**config.mk**
```make
export PLATFORM = ihp-sg13g2
export DESIGN_NAME = regfile_exec_unit
export DESIGN_NICKNAME = d
export VERILOG_FILES = /design/src/rtl/regfile_exec_pkg.sv /design/src/rtl/regfile_exec_unit_alu.sv /design/src/rtl/regfile_exec_unit.sv
export SDC_FILE = /design/constraint.sdc
export NUM_CORES = 1
export LEC_CHECK = 0
export BUFFER_PORTS_ARGS = -buffer_cell sg13g2_buf_2
export CORE_ASPECT_RATIO = 0.75
export CORE_MARGIN = 20
export CORE_UTILIZATION = 36
export CTS_CLUSTER_DIAMETER = 30
export CTS_CLUSTER_SIZE = 5
export DETAILED_ROUTE_END_ITERATION = 10
export MAX_ROUTING_LAYER = Metal4
export PLACE_DENSITY = 0.64
export SLEW_MARGIN = 10
export SYNTH_ARGS = -nofsm -noshare
export SYNTH_HDL_FRONTEND = slang
export SYNTH_SLANG_ARGS = --single-unit
```
**constraint.sdc**
```tcl
create_clock -name clk -period 3.5 [get_ports clk]
set_input_delay 0.175 -clock clk [delete_from_list [all_inputs] [get_ports clk]]
set_output_delay 0.175 -clock clk [all_outputs]
set_load 0.03 [all_outputs]
```
**src/rtl/regfile_exec_pkg.sv**
```systemverilog
// Shared opcode encoding, default widths and opcode-class helpers for regfile_exec_unit.
package regfile_exec_pkg;

  localparam int DW_DEF = 5;
  localparam int AW_DEF = 2;

  typedef enum logic [2:0] {
    OP_LDSEQ = 3'b000,
    OP_LD0   = 3'b001,
    OP_MOV   = 3'b010,
    OP_LDK   = 3'b011,
    OP_ADD   = 3'b100,
    OP_SUB   = 3'b101,
    OP_AND   = 3'b110,
    OP_XOR   = 3'b111
  } op_t;

  // ALU ops occupy the upper half of the opcode space
  function automatic logic is_alu(input op_t op);
    return op[2];
  endfunction

  function automatic logic is_load(input op_t op);
    return (op == OP_LDSEQ) || (op == OP_LD0) || (op == OP_LDK);
  endfunction

  function automatic logic writes_wa(input op_t op);
    return (op == OP_LDSEQ) || (op == OP_LDK);
  endfunction

endpackage

```
**src/rtl/regfile_exec_unit_alu.sv**
```systemverilog
// Combinational execute datapath; REGFILE_EXEC_SAT_EN selects saturating ADD/SUB.
// Non-ALU ops pass operand b through, so loads and moves share the writeback path.
module exec_alu
  import regfile_exec_pkg::*;
#(
  parameter int DW = DW_DEF
) (
  input  logic [DW-1:0] a_i,
  input  logic [DW-1:0] b_i,
  input  op_t           op_i,
  output logic [DW-1:0] result_o,
  output logic          carry_o
);

  logic [DW:0] sum;
  logic [DW:0] diff;

  assign sum  = {1'b0, a_i} + {1'b0, b_i};
  // diff[DW] is the borrow: set exactly when a_i < b_i unsigned
  assign diff = {1'b0, a_i} - {1'b0, b_i};

  always_comb begin
    result_o = b_i;
    carry_o  = 1'b0;
    case (op_i)
      OP_ADD: begin
        carry_o = sum[DW];
`ifdef REGFILE_EXEC_SAT_EN
        result_o = sum[DW] ? {DW{1'b1}} : sum[DW-1:0];
`else
        result_o = sum[DW-1:0];
`endif
      end
      OP_SUB: begin
        carry_o = diff[DW];
`ifdef REGFILE_EXEC_SAT_EN
        result_o = diff[DW] ? {DW{1'b0}} : diff[DW-1:0];
`else
        result_o = diff[DW-1:0];
`endif
      end
      OP_AND:  result_o = a_i & b_i;
      OP_XOR:  result_o = a_i ^ b_i;
      default: result_o = b_i;
    endcase
  end

endmodule

```
**src/rtl/regfile_exec_unit.sv**
```systemverilog
// Two-stage execute unit: S1 captures the command and forwarded operands, S2 executes and writes back.
// Optional saturating arithmetic is enabled with the REGFILE_EXEC_SAT_EN macro (see exec_alu).
module regfile_exec_unit
  import regfile_exec_pkg::*;
#(
  parameter int DW = DW_DEF,
  parameter int AW = AW_DEF
) (
  input  logic          clk,
  input  logic          rst_n,
  input  logic          in_valid,
  input  logic [2:0]    op,
  input  logic [DW-1:0] data_in,
  input  logic [AW-1:0] wa,
  input  logic [AW-1:0] ra,
  output logic [DW-1:0] result,
  output logic          result_valid,
  output logic          carry,
  output logic          zero,
  output logic [DW-1:0] rd_data
);

  localparam int NREG = 2 ** AW;

  logic [DW-1:0] regs_q [NREG];

  logic          s1_valid_q;
  op_t           s1_op_q;
  logic [AW-1:0] s1_dst_q;
  logic [DW-1:0] s1_a_q;
  logic [DW-1:0] s1_b_q;

  logic [DW-1:0] result_q;
  logic          result_valid_q;
  logic          carry_q;
  logic          zero_q;

  op_t           op_in;
  logic [AW-1:0] s1_dst_d;
  logic [DW-1:0] s1_b_d;
  logic [DW-1:0] rd_fwd;
  logic [DW-1:0] r0_fwd;
  logic [DW-1:0] alu_res;
  logic          alu_carry;

  assign op_in = op_t'(op);

  exec_alu #(.DW(DW)) u_alu (
    .a_i      (s1_a_q),
    .b_i      (s1_b_q),
    .op_i     (s1_op_q),
    .result_o (alu_res),
    .carry_o  (alu_carry)
  );

  // The S2 writeback lands on the same edge that S1 samples, so bypass it here
  always_comb begin
    rd_fwd = regs_q[ra];
    r0_fwd = regs_q[0];
    if (s1_valid_q && (s1_dst_q == ra)) rd_fwd = alu_res;
    if (s1_valid_q && (s1_dst_q == '0)) r0_fwd = alu_res;
  end

  assign s1_dst_d = writes_wa(op_in) ? wa : '0;
  assign s1_b_d   = is_load(op_in) ? data_in : rd_fwd;

  always_ff @(posedge clk or negedge rst_n) begin
    if (!rst_n) begin
      s1_valid_q <= 1'b0;
      s1_op_q    <= OP_LDSEQ;
      s1_dst_q   <= '0;
      s1_a_q     <= '0;
      s1_b_q     <= '0;
    end else begin
      s1_valid_q <= in_valid;
      if (in_valid) begin
        s1_op_q  <= op_in;
        s1_dst_q <= s1_dst_d;
        s1_a_q   <= r0_fwd;
        s1_b_q   <= s1_b_d;
      end
    end
  end

  always_ff @(posedge clk or negedge rst_n) begin
    if (!rst_n) begin
      for (int i = 0; i < NREG; i++) regs_q[i] <= '0;
    end else if (s1_valid_q) begin
      regs_q[s1_dst_q] <= alu_res;
    end
  end

  // Loads and moves leave carry alone; every retired op refreshes zero
  always_ff @(posedge clk or negedge rst_n) begin
    if (!rst_n) begin
      result_q       <= '0;
      result_valid_q <= 1'b0;
      carry_q        <= 1'b0;
      zero_q         <= 1'b0;
    end else begin
      result_valid_q <= s1_valid_q;
      if (s1_valid_q) begin
        result_q <= alu_res;
        zero_q   <= (alu_res == '0);
        if (is_alu(s1_op_q)) carry_q <= alu_carry;
      end
    end
  end

  assign result       = result_q;
  assign result_valid = result_valid_q;
  assign carry        = carry_q;
  assign zero         = zero_q;
  assign rd_data      = rd_fwd;

endmodule

```
# After elaboration in Yosys (flattened, before gate mapping)
# Index checks and enable logic that the tools add are counted.
# word_totals
reg_bits,44
inputBits,15
out_inout_bits,13
elab_cells,51
# op_classes
addsub,2
n_lt_le_gt_ge,3
n_eq_ne,7
muxes,12
bitwise,4
n_reduce_logical,10
# op_table
op,n
5-bit two-way mux,6
20-bit bitwise mux,1
5-bit case mux with 4 select lines,1
3-bit equality test (second input constant),4
5-bit binary-select mux with 2-bit select,1
5-bit demux with 2-bit select,1
5-bit by 5-bit adder with 6-bit output,1
3-bit greater-or-equal comparator (second input constant),2
2-bit NOT with 3-bit output,2
5-bit by 5-bit subtractor with 6-bit output,1
5-bit AND,1
5-bit logical NOT,1
5-bit XOR,1
3-bit by 1-bit equality test with 1-bit output (second input constant),1
3-bit by 2-bit equality test with 1-bit output (second input constant),1
1-bit logical AND,3
3-bit logical NOT,1
1-bit logical OR,3
3-bit by 1-bit less-than comparator with 1-bit output (second input constant),1
2-bit equality test,1
2-bit logical NOT,1
2-bit two-way mux,1
1-bit case mux with 2 select lines,1
2-bit AND reduction,1

# Longest topological paths before layout
# Gate-level depths: netlist (run 1).
# depth
ltp_word,6
ltp_mapped,9
mapped_depth_nobuf,7

# Cells and area by module
# Synthesis (run 1) repeated with hierarchy kept, for this count alone.
# hier_totals
cells_unflattened,244
hier_area_um2,4611.7
# by_module_without_submodules
module,instances,cells_each,area_per_inst_um2,seq_area_each_um2
regfile_exec_unit,1,144,3593.9,2155.5
exec_alu,1,100,1017.7,0.0

# Worst setup path before layout (run 1)
# OpenSTA, ideal clock, no wires.
# synth_timing
kind,flip-flop to output port
from,reg s1_b_q[1]
to,out rd_data[4]
arrival_time_ps,1307
required_time_ps,3325
setup_slack_ps,2018
path_stages_with_launch,8
n_path_buf,0
cell_sequence,dfrbpq_1 > a22oi_1 > o21ai_1 > a21o_2 > a21o_1 > o21ai_1 > nand3_1 > o21ai_1
# synth_between
elab_chain_len,3
word_cells_on_any_way,4
# synth_rtl
element,line_no,source
"start, declared",regfile_exec_unit.sv:31,logic [DW-1:0] s1_b_q;
"start signal, assigned",regfile_exec_unit.sv:73,s1_b_q <= '0;
"start signal, assigned",regfile_exec_unit.sv:80,s1_b_q <= s1_b_d;
5-bit by 5-bit subtractor with 6-bit output or 5-bit by 5-bit adder with 6-bit output (tied branches),"regfile_exec_unit_alu.sv:20, regfile_exec_unit_alu.sv:18",
5-bit case mux with 4 select lines *,regfile_exec_unit_alu.sv:25,case (op_i)
5-bit two-way mux *,regfile_exec_unit.sv:60,if (s1_valid_q && (s1_dst_q == ra)) rd_fwd = alu_res;
"end, declared",regfile_exec_unit.sv:20,output logic [DW-1:0] rd_data
# Every way passes the cells marked *; elsewhere a longest branch is shown, timed or not.

# Worst setup path in the final report (run 1)
# Same ends and word-level chain as after synthesis.

==> metrics, run 1 <==
outcome finished, final reports clean; leak pwr 478.8 nW; worst clock skew 8.133 ps; area of the mapped netlist 4690 µm²; Crit Path Category reg -> out; number of buffers on the longest clock path 2; clock latency of the later-clocked register in the worst-skew pair 240 ps; cell at the root of the clock tree sg13g2_buf_4; fill cell instance count of the final layout 790; Routed WL per cell 27.35 µm; number of instances in the placed design 326; r2r setup slk 1990 ps; Peak supply drop 3.341 mV; vias per cell 6.466; final worst path period share 55.47%; Critical Path End Type primary output; total count of hold-check failures in the final report 0; total power divided by cell area 344.8 nW/µm²; maximum fanout encountered on the critical timing path 7; top post-synthesis cells by area sg13g2_dfrbpq_1 (46%), sg13g2_o21ai_1 (7.7%), sg13g2_mux2_1 (6.6%); relative max-transition margin 85.31%; count of standard-cell rows 25; Final min period 1942 ps; vias in the first global route 2347; number of port buffers 27; final setup violation count 0; antenna violations before repair 0; max frequency 0.5150 GHz; Clk pin slew, worst setup/hold paths 50 ps; antenna cell count 0; pins over their fanout limit 0; total DRC errors in the routed layout 0; Routed WL 9.272 mm; total track usage 7.418%; Antenna Violating Nets Remaining 0; CTS tree done; post_cts resized 0; total congestion overflow after global routing 0; First-pass DRT Iterations 4; initial cell density of the core 37.74%; Arrival @ worst endpoint 1770 ps; area fraction of the dominant cell type after synthesis 45.96%; worst hold path stage count 1; Die Area 23850 µm²; number of buffers added by the clock tree synthesis step 9; cell count after synthesis 293; net count after synthesis 308; fraction of layout instances using a drive strength above 1 12.09%; sort of element at the start of the critical path register; Boundary Pins 28; R2R Path End zero$_DFFE_PN0P_; pin count of the biggest net entering global routing 9; number of tapcells 0; wire length of the first global-routing pass 14.60 mm; post-CTS setup repair buffer count 0; Non-Filler Instances 339; Die Ht 138.9 µm; HPWL Detailed 7.425 mm; layout overhead on the synthesized area 8.549%; first-iteration detailed-routing DRC count 77; part of the Yosys area used for sequential elements 45.96%; count of nets after finishing 352; final total negative setup slack 0 ps; number of storage elements in the synthesis netlist 44; Warnings, synthesis 1; quantity of hold-fixing buffers added after cts 0; cell type contributing the most total cell area after synthesis sg13g2_dfrbpq_1; Worst Hold Launch in_valid; Final Slew Violations 0; number of cells traversed by the worst register-to-register path 7; H-tree Lvls 3; mean area per synthesized cell 16.01 µm²; unique cell type count in the Yosys netlist 33; actual transition at the worst max-transition pin 368.4 ps; Final Wtd Congestion 0.5948; reg-to-reg critical path startpoint s1_b_q[0]$_DFFE_PN0P_; Hold/Removal Path Class in -> reg; Die Width 171.8 µm; Crit path required time 3320 ps; total number of vias 2192; setup repair after global routing missed its margin false; area of the core region 12430 µm²; clock tree sinks 44; maximum capacitance violations 0; end point of the most critical hold path s1_valid_q$_DFF_PN0_
## metrics by stage
step / util [%] / area (µm²) / worst slack, ps / power [mW] / hold slack [ps]
finish: 40.96 / 5091 / 1558 / 1.755 / 84.78
global route: 40.96 / 5091 / 1396 / 1.843 / 77.35
detailed placement: 39.74 / 4939 / 1822 / 1.551 / 276.5
CTS: 40.96 / 5091 / 1556 / 1.762 / 83.48
global placement: 39.74 / 4939 / 1884 / 1.543 / 274.0
floorplan: - / 4690 / 2018 / 1.385 / 207.2
## cell type report
| class | instances | area [µm²] | area share, % |
|---|---|---|---|
| Inverter | 20 | 108.9 | 2.138 |
| Multi-Input combinational cell | 215 | 2284 | 44.87 |
| Sequential cell | 44 | 2156 | 42.34 |
| Clock inverter | 4 | 21.77 | 0.4277 |
| Clock buffer | 9 | 130.6 | 2.566 |
| Timing Repair Buffer | 47 | 390.1 | 7.662 |
## worst max-delay path: stages (launching register included)
cell             delay [ps]
sg13g2_dfrbpq_1         240
sg13g2_a22oi_1          130
sg13g2_o21ai_1          130
sg13g2_a21o_2           200
sg13g2_a21o_1           150
sg13g2_o21ai_1          130
sg13g2_nand3_1          250
sg13g2_o21ai_1          160
sg13g2_buf_2            150
## routing by layer
layer	GRT usage [%]	up-vias	routed length (µm)
Metal5	-	-	0
Metal4	0	0	186
Metal3	10.63	41	4958
Metal2	10.77	996	4126
Metal1	-	1155	-
## Yosys cell counts (all sizes together)
cell and number:
a21o 9, a21oi 21, a221oi 3, a22oi 7, and2 6, and4 1
buf 14, dfrbpq 44, inv 20, mux2 18, mux4 5, nand2 38
nand2b 7, nand3 11, nand3b 1, nand4 5, nor2 19, nor2b 6
nor3 5, nor4 3, o21ai 40, or2 4, or3 1, or4 1
xnor2 2, xor2 2
## worst max path at each step
stage                      startpoint          to  slack (ps)  depth (start not counted)
5_1_grt        s1_op_q[1]$_DFFE_PN0P_  rd_data[4]        1400                          9
3_3_place_gp    s1_b_q[1]$_DFFE_PN0P_  rd_data[4]        1880                          8
6_report        s1_b_q[1]$_DFFE_PN0P_  rd_data[4]        1560                          8
2_1_floorplan   s1_b_q[1]$_DFFE_PN0P_  rd_data[4]        2020                          7
4_1_cts         s1_b_q[1]$_DFFE_PN0P_  rd_data[4]        1560                          8
3_5_place_dp    s1_b_q[1]$_DFFE_PN0P_  rd_data[4]        1820                          8
## registers in the layout, summed over array words and instances (netlist names)
register / flops
s1_op_q: 3
carry: 1
regs_q: 20
s1_dst_q: 2
result: 5
s1_b_q: 5
result_valid: 1
s1_valid_q: 1
s1_a_q: 5
zero: 1
## power breakdown
| part | switching, mW | internal (mW) |
|---|---|---|
| Sequential | 0.0850 | 0.907 |
| Clock | 0.114 | 0.0979 |
| Combinational | 0.324 | 0.227 |
## cells in the final DEF (no fill, tap or decap), types with 8 or more instances in the layout
cell type	n
sg13g2_a21o_1	8
sg13g2_nor2_1	19
sg13g2_buf_4	9
sg13g2_o21ai_1	40
sg13g2_mux2_1	17
sg13g2_nand3_1	11
sg13g2_a21oi_1	20
sg13g2_buf_2	27
sg13g2_inv_1	24
sg13g2_nand2_1	38
sg13g2_buf_1	20
sg13g2_dfrbpq_1	44
## kinds of logic (layout without fill, tap and decap cells)
logic type                count (synthesis)  count (layout)  synth area share (%)
DFF                                      44              44                 45.96
buffers and inverters                    34              80                 5.339
xor gates and xnor gates                  4               4                 1.238
and+or+nand+nor                         108             108                 19.46
muxes                                    23              23                 11.06
AOI/OAI and AO/OA                        80              80                 16.94
No activity file was read; power rests on OpenSTA's default activity.
==> run 2, diff against run 1 <==
--- a/config.mk
+++ b/config.mk
@@ -5,6 +5,7 @@
 export SDC_FILE = /design/constraint.sdc
 export NUM_CORES = 1
 export LEC_CHECK = 0
+export ABC_AREA = 1
 export BUFFER_PORTS_ARGS = -buffer_cell sg13g2_buf_2
 export CORE_ASPECT_RATIO = 0.75
 export CORE_MARGIN = 20
==> constraint.sdc (replaced) <==
create_clock -name clk -period 1.8 [get_ports clk]
set_input_delay 0.09 -clock clk [delete_from_list [all_inputs] [get_ports clk]]
set_output_delay 0.09 -clock clk [all_outputs]
set_load 0.03 [all_outputs]
==> run 2 against run 1 <==
  * Routed wire length shrank 2.0%
  * Sequential power increased by 75%
  * Register-to-register slack lost 1700 ps
  * First-iteration DRC count grew 56%
  * Clock power grew 100%
  * Combinational power is 27% higher
  * Die area is 3.9% lower
  * Synthesized cell count up 7.5%
  * Non-clock buffer count increased by 2
  * Flip-flop and latch count unchanged
  * Global-route usage grew 0.52 points
  * Critical endpoint is now rd_data[2]
  * Largest cell class is now registers
  * Largest power group unchanged
==> metrics, run 2 <==
max frequency 0.6009 GHz; Final Wtd Congestion 0.6664; area fraction of the dominant cell type after synthesis 48.51%; HPWL Detailed 7.304 mm; pins over their fanout limit 0; wire length of the first global-routing pass 14.46 mm; Final min period 1664 ps; area of the mapped netlist 4443 µm²; cell count after synthesis 315; Crit Path Category reg -> out; Top FF cell, synth sg13g2_dfrbpq_1; area of the core region 11580 µm²; Critical Path End Type primary output; switching share of total power 27.55%; actual transition at the worst max-transition pin 485.6 ps; part of the power in registers 60.7%; Die Width 168.3 µm; proportion of power drawn by combinational gates 24.4%; proportion of power drawn by the clock network 14.9%; most repeated cell in the gate-level netlist after synthesis sg13g2_nand2_1; Largest register FFs 20; initial cell density of the core 38.36%; Power Total 2.868 mW; antenna violations before repair 0; pin count of the biggest net entering global routing 9; net count after synthesis 330; total count of hold-check failures in the final report 0; total DRC errors in the routed layout 0; Crit path required time 1710 ps; final setup violation count 0; layout overhead on the synthesized area 11.31%; H-tree Lvls 3; total number of vias 2206; P_int 2.077 mW; count of nets after finishing 382; part of the Yosys area used for sequential elements 48.51%; total congestion overflow after global routing 0; sort of element at the start of the critical path register; largest reg by FF count regs_q; Final Slew Violations 0; fraction of layout instances using a drive strength above 1 16.53%; vias per cell 5.978; CTS tree done; setup repair after global routing missed its margin false; number of tapcells 0; first-iteration detailed-routing DRC count 120; Routed WL 9.091 mm; clock tree sinks 44; top post-synthesis cells by area sg13g2_dfrbpq_1 (49%), sg13g2_nand2_1 (8.2%), sg13g2_o21ai_1 (8.0%); clock latency of the later-clocked register in the worst-skew pair 240 ps; count of standard-cell rows 24; Die Ht 136.2 µm; number of storage elements in the synthesis netlist 44; Die Area 22920 µm²; most frequent cells in the layout sg13g2_nand2_1 (50), sg13g2_inv_1 (47), sg13g2_dfrbpq_1 (44); relative max-transition margin 80.63%; Warnings, synthesis 1; most common library cell in the layout ignoring fill and taps sg13g2_nand2_1; First-pass DRT Iterations 6; Clk pin slew, worst setup/hold paths 50 ps; worst hold path stage count 3; post-CTS setup repair buffer count 0; Boundary Pins 28; number of buffers on the longest clock path 2; cell at the root of the clock tree sg13g2_buf_4; Hold/Removal Path Class in -> reg; fill cell instance count of the final layout 747; NetSw 790.1 µW; outcome finished, final reports clean; number of cells traversed by the worst register-to-register path 10; Arrival @ worst endpoint 1570 ps; vias in the first global route 2292; maximum fanout encountered on the critical timing path 7; final total negative setup slack 0 ps; cell type contributing the most total cell area after synthesis sg13g2_dfrbpq_1; total power divided by cell area 579.8 nW/µm²; Peak supply drop 8.362 mV; total track usage 7.942%; leak pwr 430.5 nW; number of port buffers 27; worst clock skew 4.983 ps; maximum capacitance violations 0; Routed WL per cell 24.64 µm; post_cts resized 0; antenna cell count 0; unique cell type count in the Yosys netlist 27; Antenna Violating Nets Remaining 0; mean area per synthesized cell 14.11 µm²; number of buffers added by the clock tree synthesis step 9; final worst path period share 92.46%; most used standard cells in the synthesized netlist sg13g2_nand2_1 (50), sg13g2_dfrbpq_1 (44), sg13g2_inv_1 (43)
## run 2: worst paths after layout
check,slack (ps),end,start
min in group asynchronous,30,s1_b_q[2]$_DFFE_PN0P_,rst_n
max in group asynchronous,1240,result[3]$_DFFE_PN0P_,rst_n
worst max register to register,330,zero$_DFFE_PN0P_,s1_op_q[2]$_DFFE_PN0P_
worst min-delay path,20,s1_dst_q[0]$_DFFE_PN0P_,wa[0]
worst min register to register,300,result[3]$_DFFE_PN0P_,result[3]$_DFFE_PN0P_
worst max-delay path,140,rd_data[2],s1_op_q[2]$_DFFE_PN0P_
## run 2: layer usage
metal / vias up / routed length, µm / GRT usage, %
Metal5: - / 0 / -
Metal4: 0 / 145 / 0
Metal3: 39 / 5038 / 10.90
Metal2: 997 / 3908 / 11.82
Metal1: 1170 / - / -
## run 2: logic make-up after synthesis
family | after synthesis | share of synthesized area [%]
flip-flops | 44 | 48.51
AND/OR/NAND/NOR | 125 | 23.77
XOR/XNOR | 4 | 1.307
AO/OA/AOI/OAI | 84 | 17.76
buffers and inverters | 56 | 7.840
multiplexers | 2 | 0.8167
## run 2: critical path, cell delays in order (launching register included)
cell             delay (ps)
sg13g2_dfrbpq_1         240
sg13g2_inv_4             50
sg13g2_buf_1            130
sg13g2_nor3_2           200
sg13g2_inv_1             90
sg13g2_o21ai_1          100
sg13g2_a22oi_1           70
sg13g2_nand3_1          140
sg13g2_a21oi_1          100
sg13g2_inv_1             80
sg13g2_buf_2            130
## run 2: cell type report
cell class                 instances  area [µm²]  share of cell area, %
sequential                        44        2156                  43.58
multi-input combinational        215        1940                  39.21
inverter                          48       274.0                  5.539
clock inverter                     4       21.77                 0.4402
clock buffer                       9       130.6                  2.641
timing repair buffer              49       424.6                  8.584
## run 2: power groups by stage
stage / logic, mW / registers, mW / clock network [mW]
after floorplan: 0.462 / 1.76 / 0
after global placement: 0.681 / 1.76 / 0
after detailed placement: 0.693 / 1.76 / 0
after CTS: 0.699 / 1.74 / 0.432
after global routing: 0.785 / 1.76 / 0.468
final: 0.698 / 1.74 / 0.428
## run 2: through the flow
| step | utilization (%) | instance area, µm² | cells | hold slack [ps] | setup WS [ps] |
|---|---|---|---|---|---|
| 2_1_floorplan | - | 4443 | 315 | 122.2 | 604.2 |
| 3_3_place_gp | 41.10 | 4761 | 354 | 236.6 | 412.7 |
| 3_5_place_dp | 41.10 | 4761 | 354 | 238.6 | 338.1 |
| 4_1_cts | 42.56 | 4930 | 368 | 7.421 | 139.1 |
| 5_1_grt | 42.70 | 4946 | 369 | 14.94 | 6.268 |
| 6_report | 42.70 | 4946 | 369 | 15.63 | 135.7 |
## run 2: what timing repair did
item / CTS / global route
endpoints found under the hold margin: 1 / 1
hold buffers: 1 / 1
setup endpoints to repair: 0 / 1
==> run 3, diff against run 2 <==
--- a/config.mk
+++ b/config.mk
@@ -5,16 +5,16 @@
 export SDC_FILE = /design/constraint.sdc
 export NUM_CORES = 1
 export LEC_CHECK = 0
-export ABC_AREA = 1
 export BUFFER_PORTS_ARGS = -buffer_cell sg13g2_buf_2
+export CAP_MARGIN = 10
 export CORE_ASPECT_RATIO = 0.75
 export CORE_MARGIN = 20
-export CORE_UTILIZATION = 36
+export CORE_UTILIZATION = 55
 export CTS_CLUSTER_DIAMETER = 30
 export CTS_CLUSTER_SIZE = 5
 export DETAILED_ROUTE_END_ITERATION = 10
 export MAX_ROUTING_LAYER = Metal4
-export PLACE_DENSITY = 0.64
+export PLACE_DENSITY = 0.87
 export SLEW_MARGIN = 10
 export SYNTH_ARGS = -nofsm -noshare
 export SYNTH_HDL_FRONTEND = slang
==> run 3 against run 2 <==
  * Global-route usage up 2.4 points
  * Clock power fell by 6.8%
  * Core utilization increased by 21 points
  * Combinational power rose by 55%
  * First-iteration DRC count increased by 59%
  * Sequential share of layout area is 1.5 points lower
  * Flip-flop and latch count is the same
  * Hold slack gained 9.5 ps
  * Critical path depth fell by 2
  * Register-to-register slack got worse by 40 ps
  * Final cell count is 7.3% lower
  * Critical endpoint is now rd_data[4]
  * Largest cell class is now multi-input gates
==> metrics, run 3 (synthesis results as in run 1) <==
outcome finished, final reports clean; total count of hold-check failures in the final report 0; layout overhead on the synthesized area 9.478%; clock tree sinks 44; final total negative setup slack 0 ps; vias in the first global route 2316; Largest register FFs 20; final worst path period share 93.01%; dominant delay contributor by cell family on the critical path compound AO/OA/AOI/OAI gates; Boundary Pins 28; most common library cell in the layout ignoring fill and taps sg13g2_dfrbpq_1; Hold/Removal Path Class in -> reg; total area of sequential cells 2161 µm²; antenna cell count 0; pins over their fanout limit 0; actual transition at the worst max-transition pin 357.6 ps; multi-input logic area 2290 µm²; total power divided by cell area 666.0 nW/µm²; Die Ht 120.0 µm; cell at the root of the clock tree sg13g2_buf_4; maximum fanout encountered on the critical timing path 6; Metal4 routed wirelength 305 µm; maximum capacitance violations 0; antenna violations before repair 0; total track usage 10.31%; most frequent cells in the layout sg13g2_dfrbpq_1 (41), sg13g2_o21ai_1 (40), sg13g2_nand2_1 (38); Die Width 146.6 µm; leak pwr 207.2 nW; total DRC errors in the routed layout 0; CTS tree done; number of buffers added by the clock tree synthesis step 9; Final Slew Violations 0; CP Buf/Inv Count 1; Routed WL per cell 26.58 µm; Post-Place Cell Area 4946 µm²; largest reg by FF count regs_q; amount of wire on Metal3 after detailed routing 4.586 mm; Arrival @ worst endpoint 1580 ps; count of standard-cell rows 20; number of port buffers 27; Clk pin slew, worst setup/hold paths 40 ps; number of tapcells 0; setup repair after global routing missed its margin false; number of buffers on the longest clock path 2; Final Wtd Congestion 0.6405; Post-Place Setup Slack 252.1 ps; vias per cell 6.725; Crit Path Category reg -> out; H-tree Lvls 3; worst clock skew 4.896 ps; total number of vias 2300; first-iteration detailed-routing DRC count 191; max frequency 0.5973 GHz; fill cell instance count of the final layout 410; Die Area 17590 µm²; count of nets after finishing 355; initial cell density of the core 58.48%; relative max-transition margin 85.74%; Antenna Violating Nets Remaining 0; Metal2 WL 4.197 mm; area of the core region 8020 µm²; cell with the most instances on the worst path sg13g2_o21ai_1; Crit path required time 1710 ps; sequence of cells on the critical path a22oi_1, o21ai_1, a21o_2, a21o_1, o21ai_1, nand3_1, o21ai_1, buf_2; worst path setup slack after routing 125.8 ps; Critical Path End Type primary output; post-route design area 5135 µm²; pin count of the biggest net entering global routing 9; sort of element at the start of the critical path register; total congestion overflow after global routing 0; Max stage delay cell, worst path sg13g2_dfrbpq_1; Final min period 1674 ps; clock latency of the later-clocked register in the worst-skew pair 230 ps; final setup violation count 0; wire length of the first global-routing pass 14.46 mm; fraction of layout instances using a drive strength above 1 13.45%; Max stage delay on crit path 220 ps; HPWL Detailed 7.184 mm; Routed WL 9.089 mm; top layer used by detailed routing Metal4; First-pass DRT Iterations 4; Peak supply drop 7.156 mV
-- run 3: cell types whose count changed in the layout (fill, tap and decap cells not counted), moves of 6 or more --
cell | before | now
sg13g2_inv_1 | 47 | 24
sg13g2_a21oi_1 | 36 | 20
sg13g2_mux2_1 | 2 | 17
sg13g2_nand2_1 | 50 | 38
sg13g2_nand2_2 | 12 | 0
sg13g2_a21o_1 | 0 | 8
sg13g2_nor2_1 | 27 | 19
sg13g2_nor2b_1 | 0 | 6
-- run 3: routing by layer --
metal	vias to the layer above	track usage [%]
Metal1	1162	-
Metal2	1065	17.27
Metal3	73	12.77
Metal4	0	0
Metal5	-	-
-- run 3: what timing repair did --
action | CTS | global route
cloned | 0 | 0
pin swaps | 1 | 3
hold buffers | 1 | 0
setup buffers | 1 | 0
resized for setup | 0 | 5
endpoints found under the hold margin | 1 | 0
endpoints found under the setup margin | 1 | 3
-- run 3: where the power goes --
part | switching [mW] | internal (mW) | total, mW
clock | 0.209 | 0.190 | 0.399
combinational | 0.629 | 0.448 | 1.08
sequential | 0.175 | 1.77 | 1.94
-- run 3: area by class of cell --
| cell class | count | share of cell area, % |
|---|---|---|
| Multi-Input combinational cell | 215 | 44.59 |
| Clock buffer | 9 | 2.544 |
| Clock inverter | 4 | 0.4240 |
| Inverter | 20 | 2.120 |
| Timing Repair Buffer | 50 | 8.233 |
| Sequential cell | 44 | 42.08 |
-- run 3: final timing paths --
path	cells after the start	end	startpoint	slack [ps]
setup reg to reg	8	regs_q[4]$_DFFE_PN0P_	s1_a_q[1]$_DFFE_PN0P_	290
hold / removal	3	s1_dst_q[1]$_DFFE_PN0P_	wa[1]	30
hold reg to reg	2	regs_q[8]$_DFFE_PN0P_	regs_q[8]$_DFFE_PN0P_	290
min in group asynchronous	1	regs_q[16]$_DFFE_PN0P_	rst_n	100
setup / recovery	8	rd_data[4]	s1_a_q[1]$_DFFE_PN0P_	130
max in group asynchronous	3	carry$_DFFE_PN0P_	rst_n	1210
-- run 3: worst min-delay path, stage by stage --
cell and delay [ps]:
sg13g2_buf_2 60, sg13g2_nand3_1 40, sg13g2_o21ai_1 40
-- run 3: metrics by stage --
step	hold slack (ps)	util (%)	power, mW	std cells
CTS	10.52	63.87	3.418	342
finish	25.09	64.03	3.420	342
detailed placement	209.5	61.67	3.010	327
global placement	202.5	61.67	2.968	327
global route	1.278	64.03	3.591	342
floorplan	122.2	-	2.694	293
